--- src/rtl/ddr3_req_sched_if.sv ---
// ddr3_req_sched_if: one direction of the request/acknowledge bus between front-end, scheduler and controller FSM
interface ddr3_req_sched_if #(
  parameter int ADDRS = 28,
  parameter int REQID = 4
);
  logic             req;
  logic             lst;
  logic [REQID-1:0] tid;
  logic [ADDRS-1:0] adr;
  logic             ack;
  logic             err;
  modport master (output req, lst, tid, adr, input ack, err);
  modport slave  (input req, lst, tid, adr, output ack, err);
endinterface

--- src/rtl/ddr3_req_sched.sv ---
// ddr3_req_sched: grants WRITE or READ a whole transaction at a time, with fair run limits and turnaround gaps
module ddr3_req_sched #(
  parameter int ADDRS       = 28,
  parameter int REQID       = 4,
  parameter int MAX_RUN     = 4,
  parameter int TURN_CYCLES = 2
) (
  input  logic             clock,
  input  logic             reset,
  ddr3_req_sched_if.slave  mem_wr,
  ddr3_req_sched_if.slave  mem_rd,
  ddr3_req_sched_if.master fsm_wr,
  ddr3_req_sched_if.master fsm_rd,
  output logic             sch_dir_o,
  output logic             sch_busy_o
);
  localparam int RW      = $clog2(MAX_RUN + 1);
  localparam int TW      = TURN_CYCLES > 1 ? $clog2(TURN_CYCLES) : 1;
  localparam int TURN_LD = TURN_CYCLES > 0 ? TURN_CYCLES - 1 : 0;
  typedef enum logic [1:0] {IDLE, WR, RD, TURN} state_t;
  state_t           state_q, state_d;
  logic             last_dir_q, last_dir_d;
  logic [RW-1:0]    run_cnt_q, run_cnt_d;
  logic [TW-1:0]    turn_cnt_q, turn_cnt_d;
  logic             same, other;
  logic [RW-1:0]    run_inc;
  logic [REQID-1:0] wr_tid, rd_tid;
  logic [ADDRS-1:0] wr_adr, rd_adr;
  assign wr_tid = mem_wr.tid;
  assign rd_tid = mem_rd.tid;
  assign wr_adr = mem_wr.adr;
  assign rd_adr = mem_rd.adr;
  assign fsm_wr.req = mem_wr.req & (state_q == WR);
  assign fsm_wr.lst = mem_wr.lst;
  assign fsm_wr.tid = wr_tid;
  assign fsm_wr.adr = wr_adr;
  assign fsm_rd.req = mem_rd.req & (state_q == RD);
  assign fsm_rd.lst = mem_rd.lst;
  assign fsm_rd.tid = rd_tid;
  assign fsm_rd.adr = rd_adr;
  assign mem_wr.ack = fsm_wr.ack & (state_q == WR);
  assign mem_wr.err = fsm_wr.err & (state_q == WR);
  assign mem_rd.ack = fsm_rd.ack & (state_q == RD);
  assign mem_rd.err = fsm_rd.err & (state_q == RD);
  assign sch_dir_o  = last_dir_q;
  assign sch_busy_o = state_q != IDLE;
  assign same    = last_dir_q ? mem_rd.req : mem_wr.req;
  assign other   = last_dir_q ? mem_wr.req : mem_rd.req;
  assign run_inc = run_cnt_q == RW'(MAX_RUN) ? run_cnt_q : run_cnt_q + 1'b1;
  always_comb begin
    state_d    = state_q;
    last_dir_d = last_dir_q;
    run_cnt_d  = run_cnt_q;
    turn_cnt_d = turn_cnt_q;
    case (state_q)
      IDLE: begin
        if (same && (!other || run_cnt_q < RW'(MAX_RUN))) begin
          state_d = last_dir_q ? RD : WR;
        end else if (other) begin
          last_dir_d = !last_dir_q;
          run_cnt_d  = '0;
          turn_cnt_d = TW'(TURN_LD);
          state_d    = TURN_CYCLES > 0 ? TURN : (last_dir_q ? WR : RD);
        end
      end
      // grant is committed once TURN is entered; requests are not re-checked
      TURN: begin
        turn_cnt_d = turn_cnt_q == '0 ? '0 : turn_cnt_q - 1'b1;
        state_d    = turn_cnt_q == '0 ? (last_dir_q ? RD : WR) : TURN;
      end
      WR: begin
        if ((fsm_wr.ack || fsm_wr.err) && mem_wr.lst) begin
          run_cnt_d = run_inc;
          state_d   = IDLE;
        end
      end
      RD: begin
        if ((fsm_rd.ack || fsm_rd.err) && mem_rd.lst) begin
          run_cnt_d = run_inc;
          state_d   = IDLE;
        end
      end
      default: state_d = IDLE;
    endcase
  end
  always_ff @(posedge clock) begin
    if (reset) begin
      state_q    <= IDLE;
      last_dir_q <= 1'b0;
      run_cnt_q  <= '0;
      turn_cnt_q <= '0;
    end else begin
      state_q    <= state_d;
      last_dir_q <= last_dir_d;
      run_cnt_q  <= run_cnt_d;
      turn_cnt_q <= turn_cnt_d;
    end
  end
endmodule

--- src/flat_wrapper.sv ---
// flat-port wrapper written by rule: the top's interface ports become plain ports
module ddr3_req_sched_flat 
#(
  parameter int ADDRS       = 28,
  parameter int REQID       = 4,
  parameter int MAX_RUN     = 4,
  parameter int TURN_CYCLES = 2
)
  (clock, reset, sch_dir_o, sch_busy_o, mem_wr_req, mem_wr_lst, mem_wr_tid, mem_wr_adr, mem_wr_ack, mem_wr_err, mem_rd_req, mem_rd_lst, mem_rd_tid, mem_rd_adr, mem_rd_ack, mem_rd_err, fsm_wr_req, fsm_wr_lst, fsm_wr_tid, fsm_wr_adr, fsm_wr_ack, fsm_wr_err, fsm_rd_req, fsm_rd_lst, fsm_rd_tid, fsm_rd_adr, fsm_rd_ack, fsm_rd_err);
  ddr3_req_sched_if #(.ADDRS(ADDRS), .REQID(REQID)) mem_wr_i ();
  ddr3_req_sched_if #(.ADDRS(ADDRS), .REQID(REQID)) mem_rd_i ();
  ddr3_req_sched_if #(.ADDRS(ADDRS), .REQID(REQID)) fsm_wr_i ();
  ddr3_req_sched_if #(.ADDRS(ADDRS), .REQID(REQID)) fsm_rd_i ();
  input  logic clock;
  input  logic reset;
  output logic sch_dir_o;
  output logic sch_busy_o;
  input wire logic [$bits(mem_wr_i.req)-1:0] mem_wr_req;
  input wire logic [$bits(mem_wr_i.lst)-1:0] mem_wr_lst;
  input wire logic [$bits(mem_wr_i.tid)-1:0] mem_wr_tid;
  input wire logic [$bits(mem_wr_i.adr)-1:0] mem_wr_adr;
  output wire logic [$bits(mem_wr_i.ack)-1:0] mem_wr_ack;
  output wire logic [$bits(mem_wr_i.err)-1:0] mem_wr_err;
  input wire logic [$bits(mem_rd_i.req)-1:0] mem_rd_req;
  input wire logic [$bits(mem_rd_i.lst)-1:0] mem_rd_lst;
  input wire logic [$bits(mem_rd_i.tid)-1:0] mem_rd_tid;
  input wire logic [$bits(mem_rd_i.adr)-1:0] mem_rd_adr;
  output wire logic [$bits(mem_rd_i.ack)-1:0] mem_rd_ack;
  output wire logic [$bits(mem_rd_i.err)-1:0] mem_rd_err;
  output wire logic [$bits(fsm_wr_i.req)-1:0] fsm_wr_req;
  output wire logic [$bits(fsm_wr_i.lst)-1:0] fsm_wr_lst;
  output wire logic [$bits(fsm_wr_i.tid)-1:0] fsm_wr_tid;
  output wire logic [$bits(fsm_wr_i.adr)-1:0] fsm_wr_adr;
  input wire logic [$bits(fsm_wr_i.ack)-1:0] fsm_wr_ack;
  input wire logic [$bits(fsm_wr_i.err)-1:0] fsm_wr_err;
  output wire logic [$bits(fsm_rd_i.req)-1:0] fsm_rd_req;
  output wire logic [$bits(fsm_rd_i.lst)-1:0] fsm_rd_lst;
  output wire logic [$bits(fsm_rd_i.tid)-1:0] fsm_rd_tid;
  output wire logic [$bits(fsm_rd_i.adr)-1:0] fsm_rd_adr;
  input wire logic [$bits(fsm_rd_i.ack)-1:0] fsm_rd_ack;
  input wire logic [$bits(fsm_rd_i.err)-1:0] fsm_rd_err;
  assign mem_wr_i.req = mem_wr_req;
  assign mem_wr_i.lst = mem_wr_lst;
  assign mem_wr_i.tid = mem_wr_tid;
  assign mem_wr_i.adr = mem_wr_adr;
  assign mem_wr_ack = mem_wr_i.ack;
  assign mem_wr_err = mem_wr_i.err;
  assign mem_rd_i.req = mem_rd_req;
  assign mem_rd_i.lst = mem_rd_lst;
  assign mem_rd_i.tid = mem_rd_tid;
  assign mem_rd_i.adr = mem_rd_adr;
  assign mem_rd_ack = mem_rd_i.ack;
  assign mem_rd_err = mem_rd_i.err;
  assign fsm_wr_req = fsm_wr_i.req;
  assign fsm_wr_lst = fsm_wr_i.lst;
  assign fsm_wr_tid = fsm_wr_i.tid;
  assign fsm_wr_adr = fsm_wr_i.adr;
  assign fsm_wr_i.ack = fsm_wr_ack;
  assign fsm_wr_i.err = fsm_wr_err;
  assign fsm_rd_req = fsm_rd_i.req;
  assign fsm_rd_lst = fsm_rd_i.lst;
  assign fsm_rd_tid = fsm_rd_i.tid;
  assign fsm_rd_adr = fsm_rd_i.adr;
  assign fsm_rd_i.ack = fsm_rd_ack;
  assign fsm_rd_i.err = fsm_rd_err;
  ddr3_req_sched #(.ADDRS(ADDRS), .REQID(REQID), .MAX_RUN(MAX_RUN), .TURN_CYCLES(TURN_CYCLES)) u_core (.clock(clock), .reset(reset), .mem_wr(mem_wr_i), .mem_rd(mem_rd_i), .fsm_wr(fsm_wr_i), .fsm_rd(fsm_rd_i), .sch_dir_o(sch_dir_o), .sch_busy_o(sch_busy_o));
endmodule
--- config.mk ---
export PLATFORM = ihp-sg13g2
export DESIGN_NAME = ddr3_req_sched_flat
export DESIGN_NICKNAME = d
export VERILOG_FILES = /design/src/rtl/ddr3_req_sched_if.sv /design/src/rtl/ddr3_req_sched.sv /design/src/flat_wrapper.sv
export SDC_FILE = /design/constraint.sdc
export NUM_CORES = 1
export LEC_CHECK = 0
export BUFFER_PORTS_ARGS = -buffer_cell sg13g2_buf_4
export CAP_MARGIN = 20
export CORE_AREA = 17 17 86 89
export DETAILED_ROUTE_END_ITERATION = 10
export DIE_AREA = 0 0 103 106
export PLACE_DENSITY = 0.78
export SYNTH_ARGS = -nofsm -noshare
export SYNTH_HDL_FRONTEND = slang
export SYNTH_SLANG_ARGS = --single-unit
--- constraint.sdc ---
create_clock -name clock -period 1 [get_ports clock]
set_input_delay 0.15 -clock clock [delete_from_list [all_inputs] [get_ports clock]]
set_output_delay 0.15 -clock clock [all_outputs]
set_load 0.05 [all_outputs]
After elaboration in Yosys (flattened, before gate mapping):

Cells that the tools add are included.

* flip-flop bits (word level): 7
* input port bits: 74
* output and inout port bits: 74
* word-level logic and storage cells: 58

* add/subtract/negate cells: 2
* order comparisons: 1
* equal/unequal tests: 9
* muxes and demuxes: 19
* bitwise logic cells: 7
* reductions and logical operators: 16

Operators with widths (count)
* 2-to-1 mux 3 bit: 5
* 2-to-1 mux 2 bit: 6
* one-hot mux 3 bit (3 select lines): 1
* AND reduction 3 bit: 3
* one-hot mux 2 bit (4 select lines): 1
* bitwise AND 1 bit: 6
* inequality test 2 bit, second input constant: 3
* 2-to-1 mux 1 bit: 5
* AND reduction 5 bit: 1
* == test 2 bit, second input constant: 2
* nonzero test 2 bit: 2
* adder 3 x 1 -> 3 bit, second input constant: 1
* == test 3 bit, second input constant: 1
* logical AND 1 bit: 3
* logical OR 1 bit: 3
* less-than comparator 3 bit, second input constant: 1
* inequality test 3 x 1 -> 1 bit, second input constant: 1
* nonzero test 3 bit: 1
* == test 2 x 1 -> 1 bit, second input constant: 1
* zero test 1 bit: 2
* zero test 2 bit: 1
* inequality test 2 x 1 -> 1 bit, second input constant: 1
* one-hot mux 1 bit (2 select lines): 1
* NOT 1 bit: 1
* subtractor 1 bit, second input constant: 1

Logic depth before layout (Yosys ltp):

Gate-level depths: netlist of run 1.

* depth in word-level cells: 6
* mapped depth: 4
* depth with buffers taken out: 4

Worst setup path before layout of run 1:

Ideal clock, no wire load.

* kind: register -> register
* start: reg u_core.last_dir_q, in the netlist u_core.sch_dir_o
* end: reg u_core.last_dir_q, in the netlist u_core.sch_dir_o
* setup time: 0.121 ns
* arrival time: 0.834 ns
* data required time: 0.879 ns
* path slack: 0.045 ns
* stages on the path, launching flop included: 5
* path buffers: 0
* clock period less this slack: 0.955 ns
* path through: dfrbpq_1 -> mux2_1 -> nand3b_1 -> xnor2_1 -> nor2_1

* cells in the longest elaborated chain, start to end: 6
* elaborated cells on any way between the ends: 8
* those cells by class: mux: 2; bitwise: 1; reduce/logical: 5

RTL lines
* from (decl): line ddr3_req_sched.sv:22 `logic last_dir_q, last_dir_d;`
* from (signal assigned): line ddr3_req_sched.sv:94 `last_dir_q <= last_dir_d;`
* 2-to-1 mux 1 bit: line ddr3_req_sched.sv:48 `assign other = last_dir_q ? mem_wr.req : mem_rd.req;`
* zero test 1 bit: line ddr3_req_sched.sv:57 `if (same && (!other || run_cnt_q < RW'(MAX_RUN))) begin`
* logical OR 1 bit: line ddr3_req_sched.sv:57
* logical AND 1 bit: line ddr3_req_sched.sv:57
* NOT 1 bit (no line)
* AND reduction 3 bit (no line)

Parallel ways exist; a longest one is shown, timed or not.
A chain may end at the register's enable or synchronous reset.

Worst setup path after layout of run 1:

* start: reg u_core.state_q[1]
* end: out mem_rd_ack

* cells in the longest elaborated chain, start to end: 2

RTL lines
* from (decl): line ddr3_req_sched.sv:21 `state_t state_q, state_d;`
* from (signal assigned): line ddr3_req_sched.sv:93 `state_q <= state_d;`
* == test 2 bit: line ddr3_req_sched.sv:43 `assign mem_rd.ack = fsm_rd.ack & (state_q == RD);`
* bitwise AND 1 bit: line ddr3_req_sched.sv:43
* to (decl): line flat_wrapper.sv:28 `output wire logic [$bits(mem_rd_i.ack)-1:0] mem_rd_ack;`

No other way between the ends.

==> metrics.txt, run 1 <==
GRT Total Usage 0.0312; Layout Utilization 0.281; Combinational Power Share 0.429; routed vias/inst 5.74; Die X 103 um; clock power share 0.120; Mapped Cells 134; Setup CP Type flip-flop to output pin; FILL cells 338; clock-pin slew on the worst setup and hold paths 0.05 ns; area delta synth->final -5.24%; Final Cycle Share 0.925; Synth Flop Type dfrbpq_1; Initial Utilization 0.296; row count 18; Switch Pwr 389 uW; routability cong. 0.519; worst-case vdd ir drop 17.3 mV; pwr dens 869 mW/mm2; drt first pass iters 3; CP startpoint kind flip-flop; Syn Std Cell Area 0.00138 mm2; yosys warns 1; port bufs 19; CP Max Fanout 6; r2r worst-path depth 5; Final Skew 0.00288 ns; CP arrival 0.78 ns; share of layout cells above drive strength 1 0.284; #FFs+latches synth 7; outcome complete, no violations; sw frac 0.341; vias in the first global route 607; # IOs 148; Internal 751 uW; Routed Wire Length 2.34 mm; CTS tree done; largest buffer count on any clock path 2; DP HPWL 1.86 mm; die height 106 um; initial antenna violation count 0; Total Neg Setup Slack 0 ns; n_diodes 0; slew margin rel. 0.916; n_taps 0; core area 0.00467 mm2; largest net degree at the start of global routing 9; CP required 0.85 ns; Avg WL per Cell 23.0 um; sequential area share after synthesis 0.248; final hold violations 0; total gr overflow 0; crit path capture type output pin; Syn Area/Cell 10.3 um2; pins over their fanout limit 0; WHS Path Cells 2; max-cap violations 0; fmax 1080 MHz; Nets 177; clock sink count 7; crit path time final 0.925 ns; cts hold-fix bufs 0; Setup-failing EPs final 0; post-synthesis cell type count 20; Sequential Power Share 0.451; Least-Margin Pin Slew 0.211 ns; H-Tree Level Count 1; Iteration-0 DRC Markers 72; DRT antenna net count 0; drt drc 0; first-pass GRT wire length 3.66 mm; Leak 0.213 uW; full die area 0.0109 mm2; routed via count 585; HP Class input pin to flip-flop; Root Driver buf_2; Clock Latency Late Sink 0.16 ns; Num CTS Buffers 3; Final Max Tran Viols 0
power groups by stage:
| stage | Combinational [uW] | Clock, uW | Sequential, uW |
|---|---|---|---|
| finish | 489 | 137 | 515 |
| CTS | 461 | 143 | 510 |
| detailed placement | 453 | 0 | 514 |
| global route | 534 | 157 | 521 |
| floorplan | 560 | 0 | 523 |
| global placement | 445 | 0 | 510 |
critical path, cell delays in order, from the launching register on:
cell,delay (ns)
dfrbpq_2,0.22
nor2b_2,0.16
and2_1,0.12
buf_4,0.12
final cells by class:
| cell class | instances | area (um2) | area share |
|---|---|---|---|
| clock buffer | 3 | 27.2 | 0.0207 |
| multi-input combinational | 57 | 546 | 0.416 |
| timing repair buffer | 24 | 319 | 0.243 |
| clock inverter | 1 | 5.44 | 0.00415 |
| sequential | 7 | 347 | 0.264 |
| tie | 7 | 50.8 | 0.0387 |
| inverter | 3 | 16.3 | 0.0124 |
per-layer routing:
| metal | vias up | wire length [um] | track usage |
|---|---|---|---|
| Metal4 | 0 | 27 | 0.00185 |
| Metal5 | - | 0 | 0 |
| Metal2 | 274 | 1180 | 0.0662 |
| Metal1 | 303 | - | - |
| Metal3 | 8 | 1140 | 0.0577 |
worst paths after layout:
check,slack [ns],endpoint,startpoint
max,0.07,mem_rd_ack,u_core.state_q[1]
min,0.15,u_core.state_q[1],reset
max reg2reg,0.09,u_core.run_cnt_q[0],u_core.sch_dir_o
min reg2reg,0.31,u_core.turn_cnt_q,u_core.turn_cnt_q
cell usage in the layout, fill, tap and decap left out, drive strengths merged:
| cell | count |
|---|---|
| xnor2 | 1 |
| tiehi | 7 |
| nand4 | 4 |
| nand2 | 8 |
| a22oi | 1 |
| nand2b | 2 |
| nand3b | 3 |
| inv | 4 |
| or2 | 3 |
| and2 | 7 |
| a21oi | 8 |
| nor2b | 5 |
| mux2 | 1 |
| or3 | 1 |
| buf | 27 |
| o21ai | 5 |
| dfrbpq | 7 |
| nand3 | 5 |
| nor2 | 3 |
cells in the mapped netlist, types with 3 or more instances:
library cell / n / area [um2]
buf_1: 66 / 479
a21oi_1: 8 / 72.6
nand2_1: 8 / 58.1
and2_1: 7 / 63.5
dfrbpq_1: 7 / 343
nand3_1: 5 / 45.4
nor2b_1: 5 / 45.4
o21ai_1: 5 / 45.4
nand4_1: 4 / 43.5
inv_1: 3 / 16.3
nand3b_1: 3 / 38.1
nor2_1: 3 / 21.8
cells by family (layout without fill, tap and decap cells):
kind of cell,count (synthesis),after routing,share of synthesized area
DFF,7,7,0.248
AOI/OAI and AO/OA,14,14,0.0930
buffers and inverters,69,31,0.358
and+or+nand+nor,41,41,0.273
muxes,1,1,0.0131
xor gates and xnor gates,1,1,0.0105
other,1,7,0.00524
what timing repair did:
action	4_1_cts	5_1_grt
setup buffers	0	5
endpoints found under the setup margin	6	8
gates cloned	0	0
pin swaps	0	1
gates resized for setup	2	2
through the flow:
| stage | setup slack (ns) | instance area, um2 | hold slack, ns | instances | total power (uW) |
|---|---|---|---|---|---|
| after CTS | 0.00324 | 1260 | 0.138 | 97 | 1110 |
| after global placement | 0.134 | 1220 | 0.290 | 93 | 955 |
| after detailed placement | 0.0868 | 1220 | 0.299 | 93 | 967 |
| after global routing | -0.000941 | 1310 | 0.137 | 102 | 1210 |
| after floorplan | 0.0448 | 1430 | 0.203 | 140 | 1080 |
| final | 0.0747 | 1310 | 0.148 | 102 | 1140 |
registers in the layout (all words and copies together) (netlist names):
signal,count
u_core.turn_cnt_q,1
u_core.sch_dir_o,1
u_core.run_cnt_q,3
u_core.state_q,2
(Power assumes the default switching activity.)
==> run 2: changes to the inputs <==
CAP_MARGIN = 30   (was 20)
GPL_TIMING_DRIVEN = 0   (was default)
PLACE_DENSITY = default   (was 0.78)
PLACE_DENSITY_LB_ADDON = 0.2   (was default)
==> run 2 against run 1 <==
Net effect: via count is 63% higher; core utilization is 30 points higher; non-clock buffer count is 127 higher; sequential power hardly changed; sequential share of layout area is 14 points lower; worst setup slack worse by 0.030 ns; largest cell class is now non-clock buffers; clock-buffer cell count stayed put; global-route usage is 3.7 points higher; flip-flop and latch count stayed put.
==> metrics.txt, run 2 (synthesis gave the netlist of run 1 again) <==
initial antenna violation count 0 (unchanged); clock-pin slew on the worst setup and hold paths 0.05 ns (about the same); total gr overflow 0 (unchanged); routability cong. 0.617 (was 0.519); row count 18 (unchanged); drt drc 0 (unchanged); crit path capture type output pin (unchanged); Final Cycle Share 0.955 (was 0.925); pre-CTS setup slack 0.0837 ns (was 0.0868 ns); H-Tree Level Count 1 (unchanged); Hold Path End u_core.state_q[0] (was u_core.state_q[1]); Setup CP Type flip-flop to output pin (unchanged); Num CTS Buffers 3 (unchanged); CTS tree done (unchanged); die height 106 um (unchanged); Final Max Tran Viols 0 (unchanged); Final Skew 0.00320 ns (was 0.00288 ns); vias in the first global route 1,014 (was 607); fmax 1050 MHz (was 1080 MHz); Setup-failing EPs final 0 (unchanged); HP Class input pin to flip-flop (unchanged); CP startpoint kind flip-flop (unchanged); Regs by FF count u_core.run_cnt_q x3, u_core.state_q x2 (unchanged); area delta synth->final 94.4% (was -5.24%); n_diodes 0 (unchanged); max-cap violations 0 (unchanged); Clock Latency Late Sink 0.15 ns (was 0.16 ns); Routed Wire Length 5.69 mm (was 2.34 mm); Crit path largest cell delay 0.22 ns (about the same); top layer used by detailed routing Metal4 (unchanged); Initial Utilization 0.296 (unchanged); sw frac 0.418 (was 0.341); Avg WL per Cell 24.8 um (was 23.0 um); Metal3 WL 2.44 mm (was 1.14 mm); port bufs 83 (was 19); crit path time final 0.955 ns (was 0.925 ns); GRT Total Usage 0.0682 (was 0.0312); pwr dens 573 mW/mm2 (was 869 mW/mm2); largest buffer count on any clock path 2 (unchanged); outcome complete, no violations (unchanged); Most flops, register u_core.run_cnt_q (unchanged); routed via count 955 (was 585); DP HPWL 5.33 mm (was 1.86 mm); Sequential Power Share 0.335 (was 0.451); hold slack final 0.144 ns (was 0.148 ns); DRT antenna net count 0 (unchanged); most common cell after layout, fill and taps aside buf_4 (unchanged); worst reg2reg path endpoint u_core.sch_dir_o (was u_core.run_cnt_q[0]); pins over their fanout limit 0 (unchanged); CP required 0.85 ns (about the same); Leak 0.144 uW (was 0.213 uW); slew margin rel. 0.918 (was 0.916); clock power share 0.086 (was 0.120); Switch Pwr 644 uW (was 389 uW); CP max-delay cell dfrbpq_2 (unchanged); routed vias/inst 4.17 (was 5.74); crit path cell chain nor2b_2, and2_1, buf_4 (unchanged); Die X 103 um (unchanged); largest net degree at the start of global routing 9 (unchanged); fin worst setup slack 0.0446 ns (was 0.0747 ns); CP arrival 0.81 ns (was 0.78 ns); # IOs 148 (unchanged); clock sink count 7 (unchanged); CP top delay family simple AND/OR/NAND/NOR gates (unchanged); core area 0.00467 mm2 (unchanged); Final Cell Area 0.00269 mm2 (was 0.00131 mm2); Largest register FFs 3 (unchanged); drt first pass iters 4 (was 3); CP bufs+invs 1 (unchanged); reg2reg setup slack 0.09 ns (about the same); n_taps 0 (unchanged); r2r startpoint u_core.state_q[1] (was u_core.sch_dir_o); Hold Path Origin reset (unchanged); WL Metal2 3.22 mm (was 1.18 mm); Iteration-0 DRC Markers 67 (was 72); Least-Margin Pin Slew 0.206 ns (was 0.211 ns); Internal 897 uW (was 751 uW); number of cells on the critical path 3 (unchanged); Metal4 wire len 23 um (was 27 um); final hold violations 0 (unchanged); Combinational Power Share 0.579 (was 0.429); share of layout cells above drive strength 1 0.402 (was 0.284); Root Driver buf_2 (unchanged); area post-placement 0.00263 mm2 (was 0.00122 mm2); Nets 304 (was 177); worst-case vdd ir drop 6.97 mV (was 17.3 mV); commonest cells after routing, fill and taps aside 83 x buf_4, 68 x buf_1, 8 x nand2_1, 8 x a21oi_1 (was 20 x buf_4, 8 x nand2_1, 8 x a21oi_1, 7 x and2_1, 7 x tiehi); full die area 0.0109 mm2 (unchanged); WHS Path Cells 2 (unchanged); first-pass GRT wire length 7.82 mm (was 3.66 mm); r2r worst-path depth 4 (was 5); CP Max Fanout 6 (unchanged)
## run 2: worst max-delay path by stage
stage / startpoint / to / slack [ns]
2_1_floorplan: u_core.sch_dir_o / u_core.sch_dir_o / 0.04
3_3_place_gp: u_core.state_q[1] / u_core.sch_dir_o / 0.08
3_5_place_dp: u_core.state_q[1] / u_core.sch_dir_o / 0.08
4_1_cts: u_core.state_q[1] / mem_rd_ack / -0.04
5_1_grt: u_core.state_q[0] / mem_wr_err / -0.002
6_report: u_core.state_q[0] / mem_wr_err / 0.04
## run 2: per-layer routing
layer	track usage	vias to the layer above
Metal4	0	0
Metal3	0.107	7
Metal2	0.176	394
Metal5	0	-
Metal1	-	554
## run 2: what timing repair did
action	in CTS	in global routing
gates resized for setup	0	4
endpoints found under the setup margin	6	8
setup buffers	0	2
hold buffers	0	0
## run 2: cell type report
cell class | count | area, um2
fill | 285 | 1980
timing repair buffer | 85 | 1220
multi-input combinational | 57 | 546
buffer | 66 | 479
sequential | 7 | 347
tie | 7 | 50.8
clock buffer | 3 | 27.2
inverter | 3 | 16.3
clock inverter | 1 | 5.44
## run 2: stage by stage
stage / utilization / total power (uW) / setup TNS (ns) / std cells
6_report: 0.576 / 1540 / 0 / 229
5_1_grt: 0.576 / 1620 / -0.00226 / 229
4_1_cts: 0.571 / 1530 / -0.239 / 227
3_5_place_dp: 0.564 / 1400 / 0 / 223
3_3_place_gp: 0.564 / 1390 / 0 / 223
2_1_floorplan: - / 1080 / 0 / 140
## run 2: power by group through the flow
stage	logic [uW]	clock network (uW)	registers (uW)
after CTS	882	140	509
after detailed placement	880	0	515
after global routing	943	152	523
after global placement	878	0	514
after floorplan	560	0	523
final	892	133	516
## run 2: worst register-to-register path: cells and delay by family, from the launching register on
kind	cells	stage delay (ns)
simple gates	3	0.43
flops	1	0.21
xor+xnor	1	0.14
==> run 3: changes to the inputs <==
BUFFER_PORTS_ARGS = -buffer_cell sg13g2_buf_2   (was -buffer_cell sg13g2_buf_4)
==> run 3 against run 2 <==
Net effect: global-route usage fell by 0.48 points; critical path depth did not move; power fell by 6.4%; wire length fell by 5.9%; via count rose by 0.42%; clock skew barely moved; highest routed layer unchanged.
==> metrics.txt, run 3 (synthesis gave the netlist of run 1 again) <==
crit path time final 0.931 ns (was 0.955 ns); clock power share 0.089 (was 0.086); Iteration-0 DRC Markers 41 (was 67); # IOs 148 (unchanged); first-pass GRT wire length 7.39 mm (was 7.82 mm); drt drc 0 (unchanged); Layout Utilization 0.481 (was 0.576); largest buffer count on any clock path 2 (unchanged); sw frac 0.438 (was 0.418); total gr overflow 0 (unchanged); Most flops, register u_core.run_cnt_q (unchanged); CP Max Fanout 6 (unchanged); most common cell after layout, fill and taps aside buf_2 (was buf_4); Least-Margin Pin Slew 0.212 ns (was 0.206 ns); fmax 1070 MHz (was 1050 MHz); CP arrival 0.78 ns (was 0.81 ns); routed via count 959 (was 955); Internal 811 uW (was 897 uW); share of layout cells above drive strength 1 0.400 (was 0.402); n_taps 0 (unchanged); CP max-delay cell dfrbpq_2 (unchanged); Crit path largest cell delay 0.22 ns (about the same); clock-pin slew on the worst setup and hold paths 0.05 ns (about the same); full die area 0.0109 mm2 (unchanged); port bufs 83 (unchanged); crit path capture type output pin (unchanged); pins over their fanout limit 0 (unchanged); CTS tree done (unchanged); outcome complete, no violations (unchanged); slew margin rel. 0.916 (was 0.918); commonest cells after routing, fill and taps aside 86 x buf_2, 69 x buf_1, 8 x nand2_1, 8 x a21oi_1 (was 83 x buf_4, 68 x buf_1, 8 x nand2_1, 8 x a21oi_1); routability cong. 0.607 (was 0.617); routed vias/inst 4.17 (about the same); CP startpoint kind flip-flop (unchanged); Initial Utilization 0.296 (unchanged); Regs by FF count u_core.run_cnt_q x3, u_core.state_q x2 (unchanged); worst-case vdd ir drop 4.22 mV (was 6.97 mV); largest net degree at the start of global routing 9 (unchanged); Leak 0.164 uW (was 0.144 uW); pwr dens 642 mW/mm2 (was 573 mW/mm2); Setup-failing EPs final 0 (unchanged); final hold violations 0 (unchanged); Switch Pwr 631 uW (was 644 uW); Routed Wire Length 5.35 mm (was 5.69 mm); Num CTS Buffers 3 (unchanged); Root Driver buf_2 (unchanged); crit path cell chain nor2b_2, and2_1, buf_2 (was nor2b_2, and2_1, buf_4); Largest register FFs 3 (unchanged); Total Neg Setup Slack 0 ns (unchanged); clock sink count 7 (unchanged); Final Cycle Share 0.931 (was 0.955); row count 18 (unchanged); Combinational Power Share 0.552 (was 0.579); Final Skew 0.00314 ns (was 0.00320 ns); DRT antenna net count 0 (unchanged); cts hold-fix bufs 0 (unchanged); die height 106 um (unchanged); Sequential Power Share 0.359 (was 0.335); initial antenna violation count 0 (unchanged); HP Class input pin to flip-flop (unchanged); Final Max Tran Viols 0 (unchanged); max-cap violations 0 (unchanged); Die X 103 um (unchanged); RSZ-0062 raised after global routing false; vias in the first global route 978 (was 1,014); CP required 0.85 ns (about the same); Setup CP Type flip-flop to output pin (unchanged); Nets 305 (was 304); n_diodes 0 (unchanged); GRT Total Usage 0.0634 (was 0.0682); H-Tree Level Count 1 (unchanged); drt first pass iters 4 (unchanged); FILL cells 301 (was 285); DP HPWL 4.94 mm (was 5.33 mm); Avg WL per Cell 23.3 um (was 24.8 um); core area 0.00467 mm2 (unchanged); area delta synth->final 62.3% (was 94.4%); Clock Latency Late Sink 0.15 ns (about the same)
[run 3: layout make-up]
| type | instances | area, um2 | share of cell area |
|---|---|---|---|
| Multi-Input combinational cell | 57 | 546 | 0.243 |
| Sequential cell | 7 | 347 | 0.154 |
| Inverter | 3 | 16.3 | 0.00727 |
| Clock buffer | 3 | 27.2 | 0.0121 |
| Clock inverter | 1 | 5.44 | 0.00242 |
| Tie cell | 7 | 50.8 | 0.0226 |
| Buffer | 66 | 479 | 0.213 |
| Timing Repair Buffer | 86 | 775 | 0.345 |
[run 3: power by group through the flow]
stage	Clock (uW)	Combinational [uW]	Sequential, uW
final	129	796	517
after global routing	145	849	524
after CTS	135	790	512
after detailed placement	0	779	516
after global placement	0	780	514
after floorplan	0	560	523
[run 3: metrics by stage]
stage / cells / hold slack (ns) / setup slack, ns / power (uW) / cell area [um2]
5_1_grt: 230 / 0.173 / 0.00208 / 1520 / 2250
3_5_place_dp: 223 / 0.290 / 0.0812 / 1290 / 2180
4_1_cts: 227 / 0.164 / 0.00417 / 1440 / 2220
3_3_place_gp: 223 / 0.291 / 0.0809 / 1290 / 2180
2_1_floorplan: 140 / 0.203 / 0.0448 / 1080 / 1430
6_report: 230 / 0.170 / 0.0689 / 1440 / 2250
[run 3: timing repair]
item	CTS	global route
setup buffers	0	3
gates cloned	0	0
endpoints found under the setup margin	6	8
gates resized for setup	2	2
[run 3: critical path, delay by kind of cell (launching register included)]
family        cells  cell delay [ns]
buf+inv           1             0.14
flops             1             0.22
simple gates      2             0.26
[run 3: final timing paths]
kind	slack [ns]	cells past startpoint	startpoint	to
worst max-delay path	0.07	3	u_core.state_q[1]	fsm_rd_req
worst min register to register	0.30	2	u_core.turn_cnt_q	u_core.turn_cnt_q
worst min-delay path	0.17	2	reset	u_core.state_q[1]
worst max register to register	0.09	4	u_core.state_q[1]	u_core.sch_dir_o
[run 3: metal layers]
layer	vias to the layer above	wire, um	global-route usage
Metal5	-	0	0
Metal4	0	37	0
Metal3	10	2310	0.0992
Metal2	393	3000	0.164
Metal1	556	-	-
